This design was run with modified .lib files in place of the original ASAP7 PDK's. Gate delays, capacitances and power were changed (see the excerpt below), so these are not the results of the original ASAP7. The PDK's .lef, .gds and wire RC files are unchanged.

## config.mk

```make
export PLATFORM = asap7
export DESIGN_NAME = spi_stash_flat
export DESIGN_NICKNAME = d
export VERILOG_FILES = /design/src/rtl/spi_pkg.sv /design/src/rtl/spi_stash_if.sv /design/src/rtl/spi_stash_ram.sv /design/src/rtl/spi_stash.sv /design/src/flat_wrapper.sv
export SDC_FILE = /design/constraint.sdc
export NUM_CORES = 1
export LEC_CHECK = 0
export BUFFER_PORTS_ARGS = -buffer_cell BUFx4_ASAP7_75t_R
export CAP_MARGIN = 20
export CORE_ASPECT_RATIO = 0.5
export CORE_UTILIZATION = 35
export CORNER = TC
export CTS_BUF_LIST = BUFx4_ASAP7_75t_R BUFx8_ASAP7_75t_R
export DETAILED_ROUTE_END_ITERATION = 10
export HOLD_SLACK_MARGIN = 15.0
export PLACE_DENSITY = 0.55
export SYNTH_ARGS = -nofsm -noshare
export SYNTH_HDL_FRONTEND = slang
export SYNTH_SLANG_ARGS = --single-unit
export TC_NLDM_LIB_FILES = /design/modified/asap7sc7p5t_AO_RVT_TT_nldm_211120.lib /design/modified/asap7sc7p5t_INVBUF_RVT_TT_nldm_220122.lib /design/modified/asap7sc7p5t_OA_RVT_TT_nldm_211120.lib /design/modified/asap7sc7p5t_SIMPLE_RVT_TT_nldm_211120.lib /design/modified/asap7sc7p5t_SEQ_RVT_TT_nldm_220123.lib
```

## constraint.sdc

```tcl
# times in ps, capacitances in fF
create_clock -name CTRL_CLK -period 945 [get_ports CTRL_CLK]
set_input_delay 189 -clock CTRL_CLK [delete_from_list [all_inputs] [get_ports CTRL_CLK]]
set_output_delay 189 -clock CTRL_CLK [all_outputs]
set_load 3 [all_outputs]
```

## src/rtl/spi_pkg.sv

```systemverilog
// Shared types and constants for the SPI stash slice.
package spi_pkg;

  localparam int SPI_BYTE_W    = 8;
  localparam int DEFAULT_DEPTH = 16;

  typedef enum logic [1:0] {
    IDLE,
    ARM,
    RUN,
    DONE
  } state_t;

endpackage

```

## src/rtl/spi_stash_if.sv

```systemverilog
// Host-side bus of the SPI stash: TX writes, RX reads and the start/done handshake.
interface spi_stash_if #(
  parameter int AW = 4
);
  import spi_pkg::*;

  logic                  wr_en;
  logic [AW-1:0]         wr_addr;
  logic [SPI_BYTE_W-1:0] wr_data;
  logic [AW-1:0]         rd_addr;
  logic [SPI_BYTE_W-1:0] rd_data;
  logic                  start;
  logic [AW:0]           len;
  logic                  busy;
  logic                  done;

  modport slave (
    input  wr_en, wr_addr, wr_data, rd_addr, start, len,
    output rd_data, busy, done
  );

  modport master (
    output wr_en, wr_addr, wr_data, rd_addr, start, len,
    input  rd_data, busy, done
  );

endinterface

```

## src/rtl/spi_stash_ram.sv

```systemverilog
// Byte RAM with one write port and one registered, enable-gated read port.
module spi_stash_ram
  import spi_pkg::*;
#(
  parameter int DEPTH = DEFAULT_DEPTH,
  parameter int AW    = 4
) (
  input  logic                  CTRL_CLK,
  input  logic                  NRST,
  input  logic                  we,
  input  logic [AW-1:0]         waddr,
  input  logic [SPI_BYTE_W-1:0] wdata,
  input  logic                  re,
  input  logic [AW-1:0]         raddr,
  output logic [SPI_BYTE_W-1:0] rdata
);

  logic [SPI_BYTE_W-1:0] mem [DEPTH];

  // Storage is deliberately left out of reset.
  always_ff @(posedge CTRL_CLK) begin
    if (we) mem[waddr] <= wdata;
  end

  // Read-before-write: a same-slot write shows up on the following read.
  always_ff @(posedge CTRL_CLK) begin
    if (!NRST)   rdata <= '0;
    else if (re) rdata <= mem[raddr];
  end

endmodule

```

## src/rtl/spi_stash.sv

```systemverilog
// Byte stash between host and SPI master: TX bytes fed by the master's pointer,
// RX bytes captured on each pointer change, transfer gated by active-low ENABLE.
module spi_stash
  import spi_pkg::*;
#(
  parameter int DEPTH = DEFAULT_DEPTH,
  parameter int AW    = $clog2(DEPTH)
) (
  input  logic                  CTRL_CLK,
  input  logic                  NRST,
  spi_stash_if.slave            host,
  output logic                  ENABLE,
  output logic [SPI_BYTE_W-1:0] MOSI_data,
  input  logic [7:0]            stash_ptr,
  input  logic [SPI_BYTE_W-1:0] MISO_data
);

  localparam logic [AW:0] DEPTH_L = (AW+1)'(DEPTH);

  state_t                state;
  logic [7:0]            base;
  logic [7:0]            ptr_q;
  logic [AW:0]           count;
  logic [AW:0]           count_nx;
  logic [AW:0]           len_q;
  logic [AW:0]           len_sat;
  logic                  busy_q;
  logic                  done_q;
  logic                  ptr_event;
  logic                  tx_re;
  logic [AW-1:0]         tx_raddr;
  logic                  rx_we;
  logic [AW-1:0]         rx_waddr;
  logic [SPI_BYTE_W-1:0] rx_rdata;

  assign count_nx  = count + (AW+1)'(1);
  assign len_sat   = (host.len > DEPTH_L) ? DEPTH_L : host.len;
  assign ptr_event = (stash_ptr != ptr_q);

  // 8-bit offset truncated to AW bits keeps a 255->0 pointer wrap transparent.
  assign tx_re    = (state == ARM) || (state == RUN);
  assign tx_raddr = (state == ARM) ? '0 : AW'(stash_ptr - base);
  assign rx_we    = NRST && (state == RUN) && ptr_event;
  assign rx_waddr = AW'(ptr_q - base);

  assign host.busy    = busy_q;
  assign host.done    = done_q;
  assign host.rd_data = rx_rdata;

  always_ff @(posedge CTRL_CLK) begin
    if (!NRST) begin
      state  <= IDLE;
      base   <= '0;
      ptr_q  <= '0;
      count  <= '0;
      len_q  <= '0;
      busy_q <= 1'b0;
      done_q <= 1'b0;
      ENABLE <= 1'b1;
    end else begin
      done_q <= 1'b0;
      case (state)
        IDLE: begin
          if (host.start) begin
            busy_q <= 1'b1;
            if (host.len != '0) begin
              len_q <= len_sat;
              base  <= stash_ptr;
              ptr_q <= stash_ptr;
              count <= '0;
              state <= ARM;
            end else begin
              done_q <= 1'b1;
              state  <= DONE;
            end
          end
        end
        ARM: begin
          ENABLE <= 1'b0;
          state  <= RUN;
        end
        RUN: begin
          if (ptr_event) begin
            ptr_q <= stash_ptr;
            count <= count_nx;
            if (count_nx == len_q) begin
              ENABLE <= 1'b1;
              done_q <= 1'b1;
              state  <= DONE;
            end
          end
        end
        DONE: begin
          busy_q <= 1'b0;
          state  <= IDLE;
        end
        default: state <= IDLE;
      endcase
    end
  end

  spi_stash_ram #(.DEPTH(DEPTH), .AW(AW)) u_tx_ram (
    .CTRL_CLK (CTRL_CLK),
    .NRST     (NRST),
    .we       (host.wr_en),
    .waddr    (host.wr_addr),
    .wdata    (host.wr_data),
    .re       (tx_re),
    .raddr    (tx_raddr),
    .rdata    (MOSI_data)
  );

  spi_stash_ram #(.DEPTH(DEPTH), .AW(AW)) u_rx_ram (
    .CTRL_CLK (CTRL_CLK),
    .NRST     (NRST),
    .we       (rx_we),
    .waddr    (rx_waddr),
    .wdata    (MISO_data),
    .re       (1'b1),
    .raddr    (host.rd_addr),
    .rdata    (rx_rdata)
  );

endmodule

```

## src/flat_wrapper.sv

```systemverilog
// flat-port wrapper written by rule: the top's interface ports become plain ports
module spi_stash_flat import spi_pkg::*;
#(
  parameter int DEPTH = DEFAULT_DEPTH,
  parameter int AW    = $clog2(DEPTH)
)
  (CTRL_CLK, NRST, ENABLE, MOSI_data, stash_ptr, MISO_data, host_wr_en, host_wr_addr, host_wr_data, host_rd_addr, host_start, host_len, host_rd_data, host_busy, host_done);
  spi_stash_if #(.AW(AW)) host_i ();
  input  logic CTRL_CLK;
  input  logic NRST;
  output logic ENABLE;
  output logic [SPI_BYTE_W-1:0] MOSI_data;
  input  logic [7:0] stash_ptr;
  input  logic [SPI_BYTE_W-1:0] MISO_data;
  input wire logic [$bits(host_i.wr_en)-1:0] host_wr_en;
  input wire logic [$bits(host_i.wr_addr)-1:0] host_wr_addr;
  input wire logic [$bits(host_i.wr_data)-1:0] host_wr_data;
  input wire logic [$bits(host_i.rd_addr)-1:0] host_rd_addr;
  input wire logic [$bits(host_i.start)-1:0] host_start;
  input wire logic [$bits(host_i.len)-1:0] host_len;
  output wire logic [$bits(host_i.rd_data)-1:0] host_rd_data;
  output wire logic [$bits(host_i.busy)-1:0] host_busy;
  output wire logic [$bits(host_i.done)-1:0] host_done;
  assign host_i.wr_en = host_wr_en;
  assign host_i.wr_addr = host_wr_addr;
  assign host_i.wr_data = host_wr_data;
  assign host_i.rd_addr = host_rd_addr;
  assign host_i.start = host_start;
  assign host_i.len = host_len;
  assign host_rd_data = host_i.rd_data;
  assign host_busy = host_i.busy;
  assign host_done = host_i.done;
  spi_stash #(.DEPTH(DEPTH), .AW(AW)) u_core (.CTRL_CLK(CTRL_CLK), .NRST(NRST), .host(host_i), .ENABLE(ENABLE), .MOSI_data(MOSI_data), .stash_ptr(stash_ptr), .MISO_data(MISO_data));
endmodule
```

## asap7_excerpts/config.mk

```make
# From asap7/config.mk (excerpt)
# A value set with ?= is a default, which the design's own settings replace.
export DONT_USE_CELLS          = *x1p*_ASAP7* *xp*_ASAP7*
export DONT_USE_CELLS          += SDF* ICG*
export IO_PLACER_H             ?= M4
export IO_PLACER_V             ?= M5
export MIN_ROUTING_LAYER       ?= M2
export MIN_CLK_ROUTING_LAYER   ?= M4
export MAX_ROUTING_LAYER       ?= M7
```

## asap7_excerpts/tech.lef

```lef
# From asap7/lef/asap7_tech_1x_201209.lef (excerpt)
LAYER M1
  TYPE ROUTING ;
  DIRECTION VERTICAL ;
  PITCH 0.036 ;
  WIDTH 0.018 ;
END M1
LAYER M2
  TYPE ROUTING ;
  DIRECTION HORIZONTAL ;
  WIDTH 0.018 ;
  PITCH 0.045 0.036 ;
END M2
LAYER M3
  TYPE ROUTING ;
  DIRECTION VERTICAL ;
  PITCH 0.036 ;
  WIDTH 0.018 ;
END M3
LAYER M4
  TYPE ROUTING ;
  DIRECTION HORIZONTAL ;
  PITCH 0.048 ;
  WIDTH 0.024 ;
END M4
LAYER M5
  TYPE ROUTING ;
  DIRECTION VERTICAL ;
  PITCH 0.048 ;
  WIDTH 0.024 ;
END M5
LAYER M6
  TYPE ROUTING ;
  DIRECTION HORIZONTAL ;
  PITCH 0.064 ;
  WIDTH 0.032 ;
END M6
LAYER M7
  TYPE ROUTING ;
  DIRECTION VERTICAL ;
  PITCH 0.064 ;
  WIDTH 0.032 ;
  TYPE ROUTING ;
  DIRECTION VERTICAL ;
END M7
# From asap7/lef/asap7sc7p5t_28_R_1x_220121a.lef (excerpt)
SITE asap7sc7p5t
  CLASS CORE ;
  SIZE 0.054 BY 0.270 ;
END asap7sc7p5t
```

## asap7_excerpts/setRC.tcl

```tcl
# From asap7/setRC.tcl (excerpt)
# kohm/um and fF/um, for estimates until the routed wires are extracted.
set_layer_rc -layer M2 -resistance 4.62311E-02 -capacitance 1.84542E-01
set_layer_rc -layer M3 -resistance 3.63251E-02 -capacitance 1.53955E-01
set_layer_rc -layer M4 -resistance 2.03083E-02 -capacitance 1.89434E-01
set_layer_rc -layer M5 -resistance 1.93005E-02 -capacitance 1.71593E-01
set_layer_rc -layer M6 -resistance 1.18619E-02 -capacitance 1.76146E-01
set_layer_rc -layer M7 -resistance 1.25311E-02 -capacitance 1.47030E-01
set_wire_rc -signal -resistance 3.23151E-02 -capacitance 1.73323E-01
set_wire_rc -clock -resistance 5.13971E-02 -capacitance 1.44549E-01
```

## asap7_excerpts/modified/cells.lib

```liberty
/* modified .lib (not the original values) */
/* Excerpt of the modified library that the flow read. Cells: for some kinds of gate, the type with
   the most total area after synthesis of the first run. It also covers part of the worst setup path
   after layout of the first run. Delay tables are given for some arcs of that path, cut to the rows
   and columns near its slews and loads. Where several tables fit an arc's edges, the slowest sets
   its delay; tables that set no delay on this path are left out. Further tables are examples, with
   their first few index points only. All files have the units and conditions of the first. Other
   cells, attributes and tables are omitted. */
/* /design/modified/asap7sc7p5t_AO_RVT_TT_nldm_211120.lib (modified) */
library (asap7sc7p5t_AO_RVT_TT_nldm_211120) {
  delay_model : table_lookup;
  capacitive_load_unit (1,ff);
  leakage_power_unit : "1pW";
  time_unit : "1ps";
  voltage_unit : "1V";
  nom_voltage : 0.7;
  lu_table_template (delay_template_7x7_x1) {
    variable_1 : input_net_transition;
    variable_2 : total_output_net_capacitance;
  }
  power_lut_template (power_template_7x7_x1) {
    variable_1 : input_transition_time;
    variable_2 : total_output_net_capacitance;
  }
  cell (AO21x1_ASAP7_75t_R) {
    area : 0.08748;
    leakage_power () {
      value : 78.8665;
    }
    pin (Y) {
      direction : output;
      function : "(A1 * A2) + (B)";
      timing () {
        related_pin : "B";
        timing_sense : positive_unate;
        timing_type : combinational;
        when : "(!A1 * A2)";
        cell_fall (delay_template_7x7_x1) {
          index_1 ("20, 40");
          index_2 ("0.72, 1.44");
          values ( \
            "14.7704, 16.5892", \
            "17.365, 19.2451" \
          );
        }
      }
      internal_power () {
        related_pin : "B";
        when : "(!A1 * !A2)";
        rise_power (power_template_7x7_x1) {
          index_1 ("5, 10, 20");
          index_2 ("0.72, 1.44");
          values ( \
            "0.116233, 0.120895", \
            "0.111449, 0.115848", \
            "0.106761, 0.110469" \
          );
        }
      }
    }
    pin (A1) {
      direction : input;
      capacitance : 0.472621;
      rise_capacitance : 0.472621;
      fall_capacitance : 0.465357;
    }
    pin (A2) {
      direction : input;
      capacitance : 0.484517;
      rise_capacitance : 0.484517;
      fall_capacitance : 0.484168;
    }
    pin (B) {
      direction : input;
      capacitance : 0.485126;
      rise_capacitance : 0.479833;
      fall_capacitance : 0.485126;
    }
  }
  cell (AOI211x1_ASAP7_75t_R) {
    area : 0.17496;
    pin (Y) {
      direction : output;
      function : "(!A1 * !B * !C) + (!A2 * !B * !C)";
      timing () {
        related_pin : "B";
        timing_sense : negative_unate;
        timing_type : combinational;
        when : "(!A1 * A2 * !C)";
        cell_rise (delay_template_7x7_x1) {
          index_1 ("5, 10, 20");
          index_2 ("0.72, 1.44, 2.88");
          values ( \
            "7.77384, 10.3187, 15.3491", \
            "8.52312, 11.0845, 16.1378", \
            "10.0157, 12.6056, 17.6588" \
          );
        }
      }
    }
    pin (A1) {
      direction : input;
      capacitance : 0.698149;
      rise_capacitance : 0.691357;
      fall_capacitance : 0.698149;
    }
    pin (A2) {
      direction : input;
      capacitance : 0.769299;
      rise_capacitance : 0.755883;
      fall_capacitance : 0.769299;
    }
    pin (B) {
      direction : input;
      capacitance : 0.748571;
      rise_capacitance : 0.736919;
      fall_capacitance : 0.748571;
    }
    pin (C) {
      direction : input;
      capacitance : 0.819561;
      rise_capacitance : 0.819561;
      fall_capacitance : 0.818983;
    }
  }
}
/* /design/modified/asap7sc7p5t_INVBUF_RVT_TT_nldm_220122.lib (modified) */
library (asap7sc7p5t_INVBUF_RVT_TT_nldm_211120) {
  lu_table_template (delay_template_7x7_x1) {
    variable_1 : input_net_transition;
    variable_2 : total_output_net_capacitance;
  }
  cell (BUFx2_ASAP7_75t_R) {
    area : 0.0729;
    leakage_power () {
      value : 57.2989;
    }
    pin (Y) {
      direction : output;
      function : "A";
    }
    pin (A) {
      direction : input;
      capacitance : 0.635792;
      rise_capacitance : 0.635792;
      fall_capacitance : 0.635734;
    }
  }
  cell (BUFx4_ASAP7_75t_R) {
    area : 0.10206;
    pin (Y) {
      direction : output;
      function : "A";
      timing () {
        related_pin : "A";
        timing_sense : positive_unate;
        timing_type : combinational;
        cell_fall (delay_template_7x7_x1) {
          index_1 ("5, 10");
          index_2 ("5.76, 11.52");
          values ( \
            "20.6177, 24.7152", \
            "21.7483, 25.8465" \
          );
        }
      }
    }
    pin (A) {
      direction : input;
      capacitance : 0.641114;
      rise_capacitance : 0.641114;
      fall_capacitance : 0.640927;
    }
  }
  cell (INVx1_ASAP7_75t_R) {
    area : 0.04374;
    leakage_power () {
      value : 23.533;
    }
    pin (Y) {
      direction : output;
      function : "!A";
      timing () {
        related_pin : "A";
        timing_sense : negative_unate;
        timing_type : combinational;
        cell_fall (delay_template_7x7_x1) {
          index_1 ("160, 320");
          index_2 ("11.52, 23.04, 46.08");
          values ( \
            "85.6802, 125.077, 194.283", \
            "115.951, 169.658, 248.958" \
          );
        }
      }
    }
    pin (A) {
      direction : input;
      capacitance : 0.564134;
      rise_capacitance : 0.564134;
      fall_capacitance : 0.563879;
    }
  }
}
/* /design/modified/asap7sc7p5t_OA_RVT_TT_nldm_211120.lib (modified) */
library (asap7sc7p5t_OA_RVT_TT_nldm_211120) {
  lu_table_template (delay_template_7x7_x1) {
    variable_1 : input_net_transition;
    variable_2 : total_output_net_capacitance;
  }
  cell (OA21x2_ASAP7_75t_R) {
    area : 0.10206;
    leakage_power () {
      value : 122.697;
    }
    pin (Y) {
      direction : output;
      function : "(A1 * B) + (A2 * B)";
      timing () {
        related_pin : "A1";
        timing_sense : positive_unate;
        timing_type : combinational;
        cell_rise (delay_template_7x7_x1) {
          index_1 ("5, 10, 20, 40");
          index_2 ("1.44, 2.88, 5.76");
          values ( \
            "19.1418, 22.4886, 28.2975", \
            "20.522, 23.8665, 29.6682", \
            "23.526, 26.8198, 32.6317", \
            "28.5928, 31.9578, 37.7541" \
          );
        }
      }
    }
    pin (A1) {
      direction : input;
      capacitance : 0.460388;
      rise_capacitance : 0.45413;
      fall_capacitance : 0.460388;
    }
    pin (A2) {
      direction : input;
      capacitance : 0.48546;
      rise_capacitance : 0.484657;
      fall_capacitance : 0.48546;
    }
    pin (B) {
      direction : input;
      capacitance : 0.475303;
      rise_capacitance : 0.475303;
      fall_capacitance : 0.469042;
    }
  }
}
/* /design/modified/asap7sc7p5t_SIMPLE_RVT_TT_nldm_211120.lib (modified) */
library (asap7sc7p5t_SIMPLE_RVT_TT_nldm_211120) {
  lu_table_template (delay_template_7x7_x1) {
    variable_1 : input_net_transition;
    variable_2 : total_output_net_capacitance;
  }
  power_lut_template (power_template_7x7_x1) {
    variable_1 : input_transition_time;
    variable_2 : total_output_net_capacitance;
  }
  cell (AND2x2_ASAP7_75t_R) {
    area : 0.08748;
    leakage_power () {
      value : 98.8588;
    }
    pin (Y) {
      direction : output;
      function : "(A * B)";
      timing () {
        related_pin : "A";
        timing_sense : positive_unate;
        timing_type : combinational;
        cell_rise (delay_template_7x7_x1) {
          index_1 ("5, 10");
          index_2 ("1.44, 2.88, 5.76");
          values ( \
            "13.9313, 16.5003, 20.9635", \
            "14.7997, 17.3609, 21.8414" \
          );
        }
      }
    }
    pin (A) {
      direction : input;
      capacitance : 0.546158;
      rise_capacitance : 0.546158;
      fall_capacitance : 0.531216;
    }
    pin (B) {
      direction : input;
      capacitance : 0.594744;
      rise_capacitance : 0.594408;
      fall_capacitance : 0.594744;
    }
  }
  cell (FAx1_ASAP7_75t_R) {
    area : 0.20412;
    leakage_power () {
      value : 110.338;
    }
    pin (CON) {
      direction : output;
      function : "(!A * !B) + (!A * !CI) + (!B * !CI)";
    }
    pin (SN) {
      direction : output;
      function : "(A * B * !CI) + (A * !B * CI) + (!A * B * CI) + (!A * !B * !CI)";
      timing () {
        related_pin : "CI";
        timing_sense : non_unate;
        timing_type : combinational;
        cell_rise (delay_template_7x7_x1) {
          index_1 ("5, 10, 20");
          index_2 ("2.88, 5.76, 11.52");
          values ( \
            "73.4453, 124.845, 227.502", \
            "75.0073, 126.439, 229.146", \
            "78.0553, 129.809, 232.392" \
          );
        }
      }
    }
    pin (A) {
      direction : input;
      capacitance : 2.19235;
      rise_capacitance : 2.18795;
      fall_capacitance : 2.19235;
    }
    pin (B) {
      direction : input;
      capacitance : 2.39605;
      rise_capacitance : 2.39503;
      fall_capacitance : 2.39605;
    }
    pin (CI) {
      direction : input;
      capacitance : 1.79335;
      rise_capacitance : 1.79076;
      fall_capacitance : 1.79335;
    }
  }
  cell (NAND2x1_ASAP7_75t_R) {
    area : 0.08748;
    leakage_power () {
      value : 56.566;
    }
    pin (Y) {
      direction : output;
      function : "(!A) + (!B)";
      timing () {
        related_pin : "A";
        timing_sense : negative_unate;
        timing_type : combinational;
        cell_rise (delay_template_7x7_x1) {
          index_1 ("5, 10");
          index_2 ("0.72, 1.44, 2.88");
          values ( \
            "9.54693, 12.274, 17.593", \
            "11.1251, 13.9417, 19.2429" \
          );
        }
      }
    }
    pin (A) {
      direction : input;
      capacitance : 1.0694;
      rise_capacitance : 1.0694;
      fall_capacitance : 1.03029;
    }
    pin (B) {
      direction : input;
      capacitance : 1.06956;
      rise_capacitance : 1.06795;
      fall_capacitance : 1.06956;
    }
  }
  cell (NOR2x1_ASAP7_75t_R) {
    area : 0.08748;
    leakage_power () {
      value : 57.444;
    }
    pin (Y) {
      direction : output;
      function : "(!A * !B)";
      timing () {
        related_pin : "A";
        timing_sense : negative_unate;
        timing_type : combinational;
        cell_rise (delay_template_7x7_x1) {
          index_1 ("5, 10");
          index_2 ("0.72, 1.44");
          values ( \
            "9.21118, 11.9957", \
            "10.7035, 13.51" \
          );
        }
      }
      internal_power () {
        related_pin : "B";
        rise_power (power_template_7x7_x1) {
          index_1 ("5, 10");
          index_2 ("0.72, 1.44");
          values ( \
            "0.369491, 0.376733", \
            "0.357777, 0.368919" \
          );
        }
      }
    }
    pin (A) {
      direction : input;
      capacitance : 1.0314;
      rise_capacitance : 0.992655;
      fall_capacitance : 1.0314;
    }
    pin (B) {
      direction : input;
      capacitance : 1.0477;
      rise_capacitance : 1.0477;
      fall_capacitance : 1.04515;
    }
  }
  cell (OR2x2_ASAP7_75t_R) {
    area : 0.08748;
    pin (Y) {
      direction : output;
      function : "(A) + (B)";
      timing () {
        related_pin : "A";
        timing_sense : positive_unate;
        timing_type : combinational;
        cell_fall (delay_template_7x7_x1) {
          index_1 ("10, 20");
          index_2 ("1.44, 2.88");
          values ( \
            "17.2665, 19.663", \
            "19.0886, 21.4865" \
          );
        }
      }
    }
    pin (A) {
      direction : input;
      capacitance : 0.461112;
      rise_capacitance : 0.450867;
      fall_capacitance : 0.461112;
    }
    pin (B) {
      direction : input;
      capacitance : 0.473895;
      rise_capacitance : 0.473895;
      fall_capacitance : 0.472799;
    }
  }
  cell (OR3x1_ASAP7_75t_R) {
    area : 0.08748;
    leakage_power () {
      value : 50.3811;
    }
    pin (Y) {
      direction : output;
      function : "(A) + (B) + (C)";
    }
    pin (A) {
      direction : input;
      capacitance : 0.538273;
      rise_capacitance : 0.538273;
      fall_capacitance : 0.536365;
    }
    pin (B) {
      direction : input;
      capacitance : 0.503286;
      rise_capacitance : 0.492986;
      fall_capacitance : 0.503286;
    }
    pin (C) {
      direction : input;
      capacitance : 0.503547;
      rise_capacitance : 0.492285;
      fall_capacitance : 0.503547;
    }
  }
  cell (XNOR2x1_ASAP7_75t_R) {
    area : 0.17496;
    leakage_power () {
      value : 123.144;
    }
    pin (Y) {
      direction : output;
      function : "(A * B) + (!A * !B)";
      timing () {
        related_pin : "A";
        timing_sense : positive_unate;
        timing_type : combinational;
        when : "B";
        cell_rise (delay_template_7x7_x1) {
          index_1 ("5, 10");
          index_2 ("0.72, 1.44, 2.88");
          values ( \
            "20.9663, 23.3299, 27.1014", \
            "22.5278, 24.7874, 28.6455" \
          );
        }
      }
    }
    pin (A) {
      direction : input;
      capacitance : 1.92984;
      rise_capacitance : 1.88768;
      fall_capacitance : 1.92984;
    }
    pin (B) {
      direction : input;
      capacitance : 1.92576;
      rise_capacitance : 1.91191;
      fall_capacitance : 1.92576;
    }
  }
}
/* /design/modified/asap7sc7p5t_SEQ_RVT_TT_nldm_220123.lib (modified) */
library (asap7sc7p5t_SEQ_RVT_TT_nldm_220123) {
  lu_table_template (delay_template_7x7) {
    variable_1 : input_net_transition;
    variable_2 : total_output_net_capacitance;
  }
  power_lut_template (passive_power_template_7x1) {
    variable_1 : input_transition_time;
  }
  cell (DFFHQNx1_ASAP7_75t_R) {
    area : 0.2916;
    leakage_power () {
      value : 101.084;
    }
    pin (QN) {
      direction : output;
      function : "IQN";
      timing () {
        related_pin : "CLK";
        timing_sense : non_unate;
        timing_type : rising_edge;
        cell_rise (delay_template_7x7) {
          index_1 ("5, 10, 20");
          index_2 ("0.72, 1.44, 2.88");
          values ( \
            "31.8822, 35.1958, 40.5925", \
            "33.0557, 36.373, 41.7709", \
            "35.2713, 38.5896, 43.9869" \
          );
        }
      }
    }
    pin (CLK) {
      direction : input;
      capacitance : 0.493725;
      rise_capacitance : 0.493446;
      fall_capacitance : 0.493725;
      internal_power () {
        when : "(!D * !QN)";
        fall_power (passive_power_template_7x1) {
          index_1 ("5, 10, 20");
          values ( \
            "0.70582, 0.701598, 0.694342" \
          );
        }
      }
    }
    pin (D) {
      direction : input;
      capacitance : 0.581175;
      rise_capacitance : 0.581175;
      fall_capacitance : 0.577934;
    }
    ff (IQN,IQNN) {
      clocked_on : "CLK";
      next_state : "!D";
    }
  }
}
```

(results with the modified .lib)
### Word-level counts from Yosys, hierarchy flattened

Memories as Yosys holds them, arrays and structs flattened. A register that Yosys moved wholly into a read port is not among the register bits.
Cells that the tools add are included.

* register bits after elaboration: 27
* bits in writable memories: 256
* input bits: 41
* output and inout port bits: 19
* logic and storage cells: 67
* memories kept: 2

Memory list
* u_core.u_rx_ram.mem: depth 16, width 8, rd ports 1, clocked after Yosys merged registers in 1, write ports 1, RTL line spi_stash_ram.sv:18 `logic [SPI_BYTE_W-1:0] mem [DEPTH];`
* u_core.u_tx_ram.mem: depth 16, width 8, rd ports 1, clocked after Yosys merged registers in 1, write ports 1, RTL line spi_stash_ram.sv:18

* add/sub/neg operators: 3
* $lt $le $gt $ge: 1
* equal/unequal tests: 9
* muxes and demuxes: 29
* reduce and logical (&&, ||, !) cells: 15

Operators with widths (number)
* two-way mux 8 bit: 3
* two-way mux 5 bit: 4
* case mux 8 bit (2 select lines): 1
* two-way mux 1 bit: 11
* case mux 5 bit (2 select lines): 1
* AND reduction 3 bit: 3
* two-way mux 2 bit: 4
* inequality test 8 bit: 1
* case mux 2 bit (4 select lines): 1
* subtractor 4 bit: 2
* case mux 1 bit (2 select lines): 3
* nonzero test 2 bit: 3
* adder 5 x 1 -> 5 bit (second input constant): 1
* equality test 5 bit: 1
* > comparator 5 bit (second input constant): 1
* nonzero test 5 bit: 1
* equality test 2 bit (second input constant): 2
* two-way mux 4 bit: 1
* inequality test 2 x 1 -> 1 bit (second input constant): 2
* inequality test 2 bit (second input constant): 2
* AND reduction 4 bit: 1
* equality test 2 x 1 -> 1 bit (second input constant): 1
* logical AND 1 bit: 2
* logical NOT 1 bit: 2
* other kinds (3): 3

### Depth between registers and ports, before layout

Gate-level depths: netlist of the first run.

* depth after elaboration: 5
* mapped depth: 13
* depth with buffers taken out: 11

### Cells and area by module

Synthesis of the first run repeated with hierarchy kept, for this count alone.

* cell total of the unflattened synthesis: 1632
* area total of the unflattened synthesis: 207.984 um^2

By module, submodules not included
* spi_stash_ram: times used 2, cells an instance 714, area each 91.329 um^2, sequential area each 39.658 um^2
* spi_stash: times used 1, cells an instance 204, area each 25.325 um^2, sequential area each 7.873 um^2

### Worst setup path before layout of the first run

Ideal clock, no wire load.

* path kind: input to register
* start: input stash_ptr[0]
* end: register u_core.u_tx_ram.rdata[0] (read register of u_core.u_tx_ram.mem)
* setup time: 11.0 ps
* arrival time: 492.0 ps
* data required time: 934.0 ps
* slack: 442.0 ps
* cell stages on the path: 9
* buffers on the path: 1
* cells stage by stage: OR2x2 FAx1 FAx1 INVx1 BUFx2 AO21x1 OA211x2 AOI211x1 OA21x2

* word-level cells in the longest chain between the ends: 2

RTL lines
* start, declared: RTL line flat_wrapper.sv:13 `input logic [7:0] stash_ptr;`
* subtractor 4 bit: RTL line spi_stash.sv:42 `assign tx_raddr = (state == ARM) ? '0 : AW'(stash_ptr - base);`
* two-way mux 4 bit: RTL line spi_stash.sv:42
* end, declared: RTL line spi_stash_ram.sv:15 `output logic [SPI_BYTE_W-1:0] rdata`

Every way passes these cells.
A chain may end at the register's enable or synchronous reset.

### Worst setup path after layout of the first run

* start: input stash_ptr[0]
* end: register u_core.u_tx_ram.rdata[5] (read register of u_core.u_tx_ram.mem)

Same word-level chain as after synthesis.

### The excerpt's cells in the synthesized netlist of the first run

Cells by type
* DFFHQNx1: number 299, area 87.188 um^2
* AO21x1: number 269, area 23.532 um^2
* NOR2x1: number 200, area 17.496 um^2
* OA21x2: number 129, area 13.166 um^2
* AND2x2: number 125, area 10.935 um^2
* NAND2x1: number 93, area 8.136 um^2
* BUFx2: number 104, area 7.582 um^2
* INVx1: number 59, area 2.581 um^2
* XNOR2x1: number 9, area 1.575 um^2
* OR3x1: number 17, area 1.487 um^2
* AOI211x1: number 7, area 1.225 um^2
* FAx1: number 4, area 0.816 um^2
* OR2x2: number 5, area 0.437 um^2
* types not in the excerpt (26): number 255, area 30.720 um^2
* all cells: number 1575, area 206.876 um^2

### Cell delays on the worst setup path of the routed design of the first run

Extracted parasitics: loads include the wires, and delays are computed at the effective capacitance, not at the whole load.

* path kind: input to register
* arrival at the input port: 189.0 ps

Arc by arc
* BUFx4: pins A to Y, edges fall to fall, wire delay to the input 0.1 ps, input transition 0.2 ps, load capacitance 6.20 fF, arc delay 19.7 ps
* OR2x2: pins A to Y, edges fall to fall, wire delay to the input 0.4 ps, input transition 13.2 ps, load capacitance 1.82 fF, arc delay 18.4 ps
* FAx1: pins CI to SN, edges fall to rise, wire delay to the input 0.1 ps, input transition 9.2 ps, load capacitance 8.42 fF, arc delay 167.8 ps
* INVx1: pins A to Y, edges rise to fall, wire delay to the input 1.8 ps, input transition 257.3 ps, load capacitance 16.41 fF, arc delay 122.7 ps
* OA21x2: pins B to Y, edges fall to fall, wire delay to the input 1.4 ps, input transition 161.5 ps, load capacitance 6.14 fF, arc delay 53.1 ps
* AO21x1: pins B to Y, edges fall to fall, wire delay to the input 0.4 ps, input transition 26.3 ps, load capacitance 0.59 fF, arc delay 15.2 ps
* OA211x2: pins A2 to Y, edges fall to fall, wire delay to the input 0.0 ps, input transition 6.3 ps, load capacitance 0.91 fF, arc delay 27.7 ps
* AOI211x1: pins B to Y, edges fall to rise, wire delay to the input 0.1 ps, input transition 12.3 ps, load capacitance 0.53 fF, arc delay 8.2 ps
* OA21x2: pins A1 to Y, edges rise to rise, wire delay to the input 0.0 ps, input transition 14.6 ps, load capacitance 0.66 fF, arc delay 20.1 ps

* arrival time: 646.3 ps
* data required time: 994.0 ps
* slack: 347.6 ps

(results with the modified .lib)
==> flow_summary.json, run 1 <==
{
  "dr_wl_m3_microns": 2200,
  "gr-total-overflow": 0,
  "synth_fp_nets": 1620,
  "post-cts-setup-buffers": 0,
  "seqCellArea_sq_um": 87.2,
  "vias": 13209,
  "nNetsFinal": 1574,
  "antenna_cells": 0,
  "powerDensity_nw_per_um2": 7530,
  "crit_arrival_ps": 646,
  "io-pin-count": 60,
  "max_freq_ghz": 1.67,
  "final_antenna_net_count": 0,
  "rsz0062_at_grt": "false",
  "fillers": 2784,
  "outcome": "complete, no violations",
  "crit_chain": "BUFx4, OR2x2, FAx1, INVx1, OA21x2, AO21x1, OA211x2, AOI211x1, OA21x2",
  "worst_pin_slew_ps": 257,
  "avgSynthCellArea_sq_um": 0.131,
  "grt_pass1_vias": 11792,
  "post-route-period-util_pct": 63.2,
  "hold_violations": 0,
  "die_w_microns": 36.4,
  "drive_above_1_share_pct": 28.4,
  "dr_wl_m4_microns": 218,
  "synthFlopType": "DFFHQNx1",
  "r2r_end": "u_core.u_tx_ram.rdata[5]",
  "dieHeight_microns": 19.2,
  "syn-instance-count": 1575,
  "post_cts_resized": 0,
  "fin_crit_ps": 597,
  "cp_common_cell": "OA21x2",
  "synth-seq-area-share_pct": 42.1,
  "m2_length_microns": 1980,
  "layout.cells.most_common_list": "299 x DFFHQNx1, 269 x AO21x1, 200 x NOR2x1, 129 x OA21x2, 125 x AND2x2",
  "multi_input_area_sq_um": 105,
  "first_iter_violations": 285,
  "synthArstFlopShare_pct": 0,
  "finalMaxSlewViolations": 0,
  "reg2reg_setup_slack_ps": 448,
  "crit_type": "in2reg",
  "layoutNonFillerInstCount": 1707,
  "place_congestion": 0.554,
  "htree_levels": 1,
  "hold_buffers": 0,
  "clock-sinks": 299,
  "timing.critical_path.from_type": "primary input",
  "numCtsBuffers": 30,
  "rows": 63,
  "holdPathStages": 2,
  "setup_viol": 0,
  "tritoncts": "built",
  "areaGrowthSynthToFinish_pct": 3.26,
  "cp-end-kind": "flip-flop",
  "place_inst": 1655,
  "setup_tns_ps": 0,
  "clock_path_buffers": 3,
  "netlist_area_sq_um": 207,
  "drv_cap": 0,
  "clk_pin_slew_ps": 12,
  "hold_path_end": "u_core.u_rx_ram.mem[0][6]",
  "cp.required_ps": 994,
  "root_buffer": "BUFx8",
  "finClkSkew_ps": 5.12,
  "cp_slowest_cell": "FAx1",
  "leakage_nw": 98.3,
  "dieArea_sq_um": 698,
  "io_buffers": 59,
  "yosys.cell_types.count": 39,
  "vdd_drop_max_mv": 1.87,
  "drt_pass1_iterations": 4,
  "ys_ff_latch": 299,
  "hpwl_microns": 2890,
  "path_max_fanout": 16,
  "wire_per_inst_microns": 2.64,
  "crit_buf_inv": 2,
  "viasPerCell": 7.74,
  "rr_worst_depth": 8,
  "r2r_start": "u_core.base[0]",
  "max_stage_delay_ps": 168,
  "min-delay-start": "u_core.u_rx_ram.mem[0][6]",
  "drt_wl_total_microns": 4510,
  "final_common_cell": "DFFHQNx1",
  "grt_max_degree": 56,
  "drc": 0,
  "hold_path.class": "reg2reg",
  "grt.total_usage_pct": 7.72,
  "grt_first_pass_wirelength_microns": 6800,
  "clkLatencyLatePin_ps": 60,
  "ys_warn_count": 1,
  "start_util_pct": 35.4,
  "crit_family": "adder cells",
  "slew_headroom_pct": 19.6,
  "core_sq_um": 584
}
## where the power goes
| group | leakage (nW) | switching (W) | internal [W] |
|---|---|---|---|
| Combinational | 64.4 | 0.000159 | 0.000298 |
| Sequential | 29.5 | 0.0000764 | 0.000706 |
| Clock | 4.40 | 0.000137 | 0.000231 |
| Total | 98.3 | 0.000372 | 0.00124 |
## cell families after synthesis
| group | Yosys count | synth area share (%) |
|---|---|---|
| buffers and inverters | 200 | 7.08 |
| AOI/OAI and AO/OA | 554 | 27.2 |
| DFF | 299 | 42.1 |
| and+or+nand+nor | 497 | 21.5 |
| xor gates and xnor gates | 21 | 1.70 |
| adders and majority gates | 4 | 0.395 |
## layer usage
| metal | GRT usage, % | up-vias | part of all wire (%) |
|---|---|---|---|
| M7 | 0 | - | 0 |
| M6 | 0 | 0 | 0 |
| M5 | 1.29 | 2 | 2.6 |
| M4 | 1.21 | 101 | 4.8 |
| M3 | 15.9 | 456 | 49 |
| M2 | 19.0 | 7446 | 44 |
| M1 | - | 5204 | - |
## metrics by stage
step	power, W	hold slack, ps	utilization [%]	cell area (sq um)	setup WS (ps)
after CTS	0.00161	48.0	36.6	214	350
final	0.00161	48.0	36.6	214	348
after floorplan	0.00121	46.1	-	207	442
after global placement	0.00125	47.5	35.2	206	290
after detailed placement	0.00125	47.6	35.2	206	287
after global routing	0.00165	48.7	36.6	214	333
## layout make-up
class                   count  share of cell area, %
repair buffers             62                   2.94
well taps                 158                   2.16
clock buffers              42                   3.44
flip-flops and latches    299                   40.8
multi-input cells        1076                   49.2
clock inverters            10                  0.246
inverters                  60                   1.24
## Yosys cell counts, types with 9 or more instances
master | n | area share, %
AO21x2 | 15 | 0.74
DFFHQNx1 | 299 | 42
OA21x2 | 129 | 6.4
OR3x1 | 17 | 0.72
XNOR2x1 | 9 | 0.76
BUFx3 | 14 | 0.59
AND3x1 | 38 | 1.6
BUFx6f | 17 | 1.2
INVx1 | 59 | 1.2
AO221x1 | 32 | 2.3
NAND2x1 | 93 | 3.9
AND2x2 | 125 | 5.3
BUFx2 | 104 | 3.7
NOR2x1 | 200 | 8.5
AO21x1 | 269 | 11
OAI21x1 | 44 | 2.5
OA211x2 | 42 | 2.4
## worst reg2reg max path: cells and delay by family (launching register included)
| kind | cells | stage delay, ps |
|---|---|---|
| simple gates | 1 | 23 |
| compound gates | 5 | 126 |
| flops | 1 | 47 |
| fa+ha+maj | 1 | 168 |
| buf+inv | 1 | 124 |
## sequential cells by signal (all words and copies together) (netlist names)
signal,cells
u_core.u_rx_ram.mem,128
u_core.u_tx_ram.mem,128
u_core.ptr_q,8
u_core.u_rx_ram.rdata,8
u_core.u_tx_ram.rdata,8
u_core.count,5
u_core.len_q,5
u_core.base,4
u_core.state,2
u_core.ENABLE,1
u_core.host.busy,1
u_core.host.done,1
## worst max path at each step
| stage | end | slack [ps] | cells past startpoint | from |
|---|---|---|---|---|
| after floorplan | u_core.u_tx_ram.rdata[0] | 442 | 9 | stash_ptr[0] |
| after global placement | u_core.u_tx_ram.rdata[3] | 290 | 9 | stash_ptr[0] |
| after detailed placement | u_core.u_tx_ram.rdata[3] | 287 | 9 | stash_ptr[0] |
| after CTS | u_core.u_tx_ram.rdata[3] | 350 | 9 | stash_ptr[0] |
| after global routing | u_core.u_tx_ram.rdata[3] | 333 | 9 | stash_ptr[0] |
| final | u_core.u_tx_ram.rdata[5] | 348 | 9 | stash_ptr[0] |
(Power assumes the default switching activity.)
==> run 2, diff against run 1 <==
- PLACE_DENSITY: 0.55 -> 0.57
- clock period: 945 -> 497 ps (I/O delays scaled with it)
(results with the modified .lib)
==> run 2 against run 1 <==
Sequential share of layout area down 0.050 points. Register-to-register slack worse by 370 ps. Sequential power up 90%. Largest power group unchanged. Core utilization about the same. Routed wire length down 3.2%. Global-route usage down 0.33 points. Critical endpoint is now u_core.u_tx_ram.rdata[3]. Die area unchanged. Power up 89%. Flip-flop and latch count unchanged. Via count down 1.2%. Clock power up 83%. Clock-buffer cell count down 3. Critical path type unchanged.
==> flow_summary.json, run 2 (synthesis results as in run 1) <==
{
  "nNetsFinal": 1580,
  "leakage_nw": 98.5,
  "setup_tns_ps": 0,
  "clock-sinks": 299,
  "viasPerCell": 7.62,
  "endpoint": "u_core.u_tx_ram.rdata[3]",
  "hold_buffers": 0,
  "worst_pin_slew_ps": 260,
  "core_sq_um": 584,
  "dieHeight_microns": 19.2,
  "htree_levels": 1,
  "hold_violations": 0,
  "antenna_cells": 0,
  "crit_path_start": "stash_ptr[0]",
  "crit_buf_inv": 3,
  "clock_path_buffers": 3,
  "powerDensity_nw_per_um2": 14200,
  "clk_pin_slew_ps": 12,
  "path_max_fanout": 16,
  "numCtsBuffers": 30,
  "clkLatencyLatePin_ps": 61,
  "post-cts-setup-buffers": 0,
  "grt_first_pass_wirelength_microns": 6570,
  "drive_above_1_share_pct": 28.6,
  "crit_chain": "BUFx4, OR2x2, FAx1, INVx1, BUFx3, OA21x2, AO21x1, OA211x2, AOI211x1, OA21x2",
  "io-pin-count": 60,
  "finalMaxSlewViolations": 0,
  "timing.critical_path.from_type": "primary input",
  "drv_cap": 0,
  "setup_viol": 0,
  "fin_crit_ps": 425,
  "setup_ws_ps": 72.1,
  "final_common_cell": "DFFHQNx1",
  "areaGrowthSynthToFinish_pct": 3.39,
  "grt.total_usage_pct": 7.38,
  "wire_per_inst_microns": 2.55,
  "io_buffers": 59,
  "vdd_drop_max_mv": 4.09,
  "post-route-period-util_pct": 85.5,
  "die_w_microns": 36.4,
  "cp.required_ps": 546,
  "crit_family": "adder cells",
  "hold_path.class": "reg2reg",
  "rr_worst_depth": 9,
  "vias": 13044,
  "r2r_start": "u_core.base[0]",
  "drt_pass1_iterations": 4,
  "outcome": "complete, no violations",
  "top_regs": "u_core.u_rx_ram.mem: 128 flops, u_core.u_tx_ram.mem: 128 flops",
  "cp_slowest_cell": "FAx1",
  "cp-end-kind": "flip-flop",
  "root_buffer": "BUFx8",
  "drc": 0,
  "tritoncts": "built",
  "crit_type": "in2reg",
  "dieArea_sq_um": 698,
  "hpwl_microns": 2850,
  "reg2reg_setup_slack_ps": 82,
  "post_cts_resized": 0,
  "drt_wl_total_microns": 4370,
  "final_antenna_net_count": 0,
  "cp_common_cell": "OA21x2",
  "gr-total-overflow": 0,
  "max_freq_ghz": 2.35,
  "finClkSkew_ps": 5.91,
  "r2r_end": "u_core.u_tx_ram.rdata[3]",
  "post-place-ws_ps": 14.9,
  "cp.depth": 10,
  "start_util_pct": 35.4,
  "rsz0062_at_grt": "false",
  "rows": 63,
  "max_stage_delay_ps": 169,
  "place_congestion": 0.569,
  "layout.cells.most_common_list": "299 x DFFHQNx1, 269 x AO21x1, 200 x NOR2x1, 129 x OA21x2, 125 x AND2x2",
  "crit_arrival_ps": 474,
  "grt_max_degree": 74,
  "grt_pass1_vias": 11596,
  "first_iter_violations": 277,
  "slew_headroom_pct": 18.9
}
-- run 2: cell types whose count changed in the layout (fill, tap and decap cells not counted), sizes merged --
cell,change
BUF,+3
INV,+2
-- run 2: worst min path at each step --
stage,from,endpoint,cells past startpoint
floorplan,u_core.u_tx_ram.mem[11][5],u_core.u_tx_ram.mem[11][5],2
global placement,u_core.u_tx_ram.mem[11][4],u_core.u_tx_ram.mem[11][4],2
detailed placement,u_core.u_tx_ram.mem[14][0],u_core.u_tx_ram.mem[14][0],2
CTS,u_core.u_tx_ram.mem[15][1],u_core.u_tx_ram.mem[15][1],2
global route,u_core.u_rx_ram.mem[0][1],u_core.u_rx_ram.mem[0][1],2
finish,u_core.u_tx_ram.mem[15][7],u_core.u_tx_ram.mem[15][7],2
-- run 2: through the flow --
stage / instance area (sq um) / cells / power (W) / hold slack, ps / util (%)
2_1_floorplan: 207 / 1575 / 0.00230 / 46.1 / -
3_3_place_gp: 206 / 1660 / 0.00238 / 47.5 / 35.3
3_5_place_dp: 206 / 1661 / 0.00238 / 47.5 / 35.3
4_1_cts: 214 / 1712 / 0.00304 / 48.0 / 36.6
5_1_grt: 214 / 1712 / 0.00312 / 48.7 / 36.6
6_report: 214 / 1712 / 0.00303 / 47.8 / 36.6
-- run 2: worst reg2reg max path, stage delays in order (launching register included) --
cell	delay, ps
DFFHQNx1	47
OR2x2	23
FAx1	169
INVx1	28
BUFx3	30
OA21x2	36
AO21x1	16
OA211x2	28
AOI211x1	8
OA21x2	20
-- run 2: layout make-up --
cell class	instances	area, sq um
clock buffer	39	6.82
multi-input combinational	1076	105
sequential	299	87.2
tap	158	4.61
timing repair buffer	68	6.93
clock inverter	12	0.671
inverter	60	2.64
fill	2755	370
-- run 2: power by group --
part / switching (W) / internal [W] / total, W
logic: 0.000301 / 0.000571 / 0.000872
registers: 0.000147 / 0.00134 / 0.00149
clock network: 0.000260 / 0.000411 / 0.000672
total: 0.000708 / 0.00233 / 0.00303
-- run 2: per-layer routing --
layer / track usage (%) / wire (microns) / up-vias
M1: - / - / 5213
M4: 1.16 / 191 / 112
M3: 15.1 / 2110 / 437
M5: 1.58 / 141 / 0
M6: 0 / 0 / 0
M2: 18.0 / 1930 / 7282
M7: 0 / 0 / -
==> run 3, diff against run 2 <==
- BUFFER_PORTS_ARGS: -buffer_cell BUFx4_ASAP7_75t_R -> default
- CORE_UTILIZATION: 35 -> 40
- DONT_BUFFER_PORTS: default -> 1
- PLACE_DENSITY: 0.57 -> 0.62
(results with the modified .lib)
==> run 3 against run 2 <==
Final cell count is 4.1% lower. Critical path depth stayed put. Flip-flop and latch count stayed put. Critical path type is now reg2reg. Clock-buffer cell count is 2 lower. Largest cell class unchanged.
==> flow_summary.json, run 3 (synthesis results as in run 1) <==
{
  "clkLatencyLatePin_ps": 59,
  "final_antenna_net_count": 0,
  "first_iter_violations": 347,
  "drt_wl_total_microns": 4330,
  "grtUsagem3_pct": 17.2,
  "nNetsFinal": 1518,
  "post_cts_resized": 0,
  "wire_per_inst_microns": 2.64,
  "max_freq_ghz": 2.58,
  "reg2reg_setup_slack_ps": 109,
  "clock_path_buffers": 3,
  "post-cts-setup-buffers": 0,
  "grt.total_usage_pct": 8.30,
  "finalMaxSlewViolations": 0,
  "hpwl_microns": 2880,
  "drive_above_1_share_pct": 25.9,
  "dieArea_sq_um": 618,
  "vdd_drop_max_mv": 4.57,
  "leakage_nw": 95.0,
  "crit_arrival_ps": 442,
  "setup_ws_ps": 109,
  "rows": 59,
  "core_sq_um": 512,
  "place_congestion": 0.553,
  "top_regs": "u_core.u_rx_ram.mem: 128 flops, u_core.u_tx_ram.mem: 128 flops",
  "slew_headroom_pct": 32.0,
  "drt_pass1_iterations": 4,
  "timing.critical_path.from_type": "flip-flop",
  "antenna_cells": 0,
  "worst_pin_slew_ps": 218,
  "hold_buffers": 0,
  "post-place-ws_ps": 108,
  "clk_pin_slew_ps": 13,
  "outcome": "complete, no violations",
  "setup_tns_ps": 0,
  "cp-end-kind": "flip-flop",
  "post-route-period-util_pct": 78.0,
  "viasPerCell": 7.93,
  "m2_usage_pct": 19.2,
  "grt_busiest_layer": "M2",
  "fillers": 2358,
  "cp.required_ps": 551,
  "final_common_cell": "DFFHQNx1",
  "dieHeight_microns": 18.1,
  "powerDensity_nw_per_um2": 14400,
  "hold_ws_ps": 42.2,
  "tritoncts": "built",
  "grt_first_pass_wirelength_microns": 6590,
  "drv_cap": 0,
  "grt_max_degree": 74,
  "fin_crit_ps": 388,
  "numCtsBuffers": 29,
  "areaGrowthSynthToFinish_pct": 0.169,
  "clock-sinks": 299,
  "rsz0062_at_grt": "false",
  "htree_levels": 1,
  "vias": 13026,
  "gr-total-overflow": 0,
  "utilization_pct": 40.5,
  "die_w_microns": 34.2,
  "grt_pass1_vias": 11913,
  "start_util_pct": 40.4,
  "layout.cells.most_common_list": "299 x DFFHQNx1, 269 x AO21x1, 200 x NOR2x1, 129 x OA21x2, 125 x AND2x2",
  "hold_violations": 0,
  "path_max_fanout": 16,
  "setup_viol": 0,
  "io-pin-count": 60,
  "finClkSkew_ps": 5.14,
  "use_m4_pct": 1.83,
  "drc": 0,
  "root_buffer": "BUFx8",
  "crit_type": "reg2reg",
  "io_buffers": 0,
  "hold_path.class": "in2reg"
}
run 3: cell count changes in the layout (fill, tap and decap cells not counted), sizes merged:
cell / previous run / this run
BUF: 107 / 44
INV: 72 / 75
run 3: where the power goes:
group / internal (W) / leakage (nW) / total [W] / switching [W]
combinational: 0.000542 / 61.4 / 0.000829 / 0.000287
clock: 0.000395 / 4.13 / 0.000658 / 0.000263
sequential: 0.00134 / 29.5 / 0.00149 / 0.000146
run 3: layer usage:
| layer | vias to the layer above | routed length, microns |
|---|---|---|
| M4 | 129 | 311 |
| M2 | 7187 | 1750 |
| M5 | 2 | 179 |
| M7 | - | 0 |
| M1 | 5092 | - |
| M3 | 616 | 2080 |
| M6 | 0 | 0 |
run 3: stage by stage:
stage               cells  total power, W  instance area (sq um)
floorplan            1575         0.00230                    207
finish               1642         0.00298                    207
global route         1642         0.00305                    207
global placement     1590         0.00233                    200
CTS                  1642         0.00298                    207
detailed placement   1590         0.00234                    200
run 3: final cells by class:
cell class / count / area, sq um / area share [%]
repair buffers: 7 / 0.612 / 0.296
well taps: 148 / 4.32 / 2.08
clock buffers: 37 / 6.47 / 3.12
multi-input cells: 1076 / 105 / 50.7
clock inverters: 15 / 0.962 / 0.464
flip-flops and latches: 299 / 87.2 / 42.1
inverters: 60 / 2.64 / 1.27
run 3: critical path, stage by stage, from the launching register on:
cell and delay [ps]:
DFFHQNx1 50, INVx1 15, AND2x2 18, FAx1 21, INVx1 20, FAx1 107
INVx1 34, AND2x2 22, AND3x1 55, NOR2x1 21, AO21x1 15
run 3: final timing paths:
check                             from                         to  cells after the start
max                     u_core.base[0]  u_core.u_rx_ram.mem[9][6]                     10
min                    host_wr_data[6]  u_core.u_tx_ram.mem[7][6]                      1
max reg2reg             u_core.base[0]  u_core.u_rx_ram.mem[9][6]                     10
min reg2reg  u_core.u_tx_ram.mem[7][4]  u_core.u_tx_ram.mem[7][4]                      2
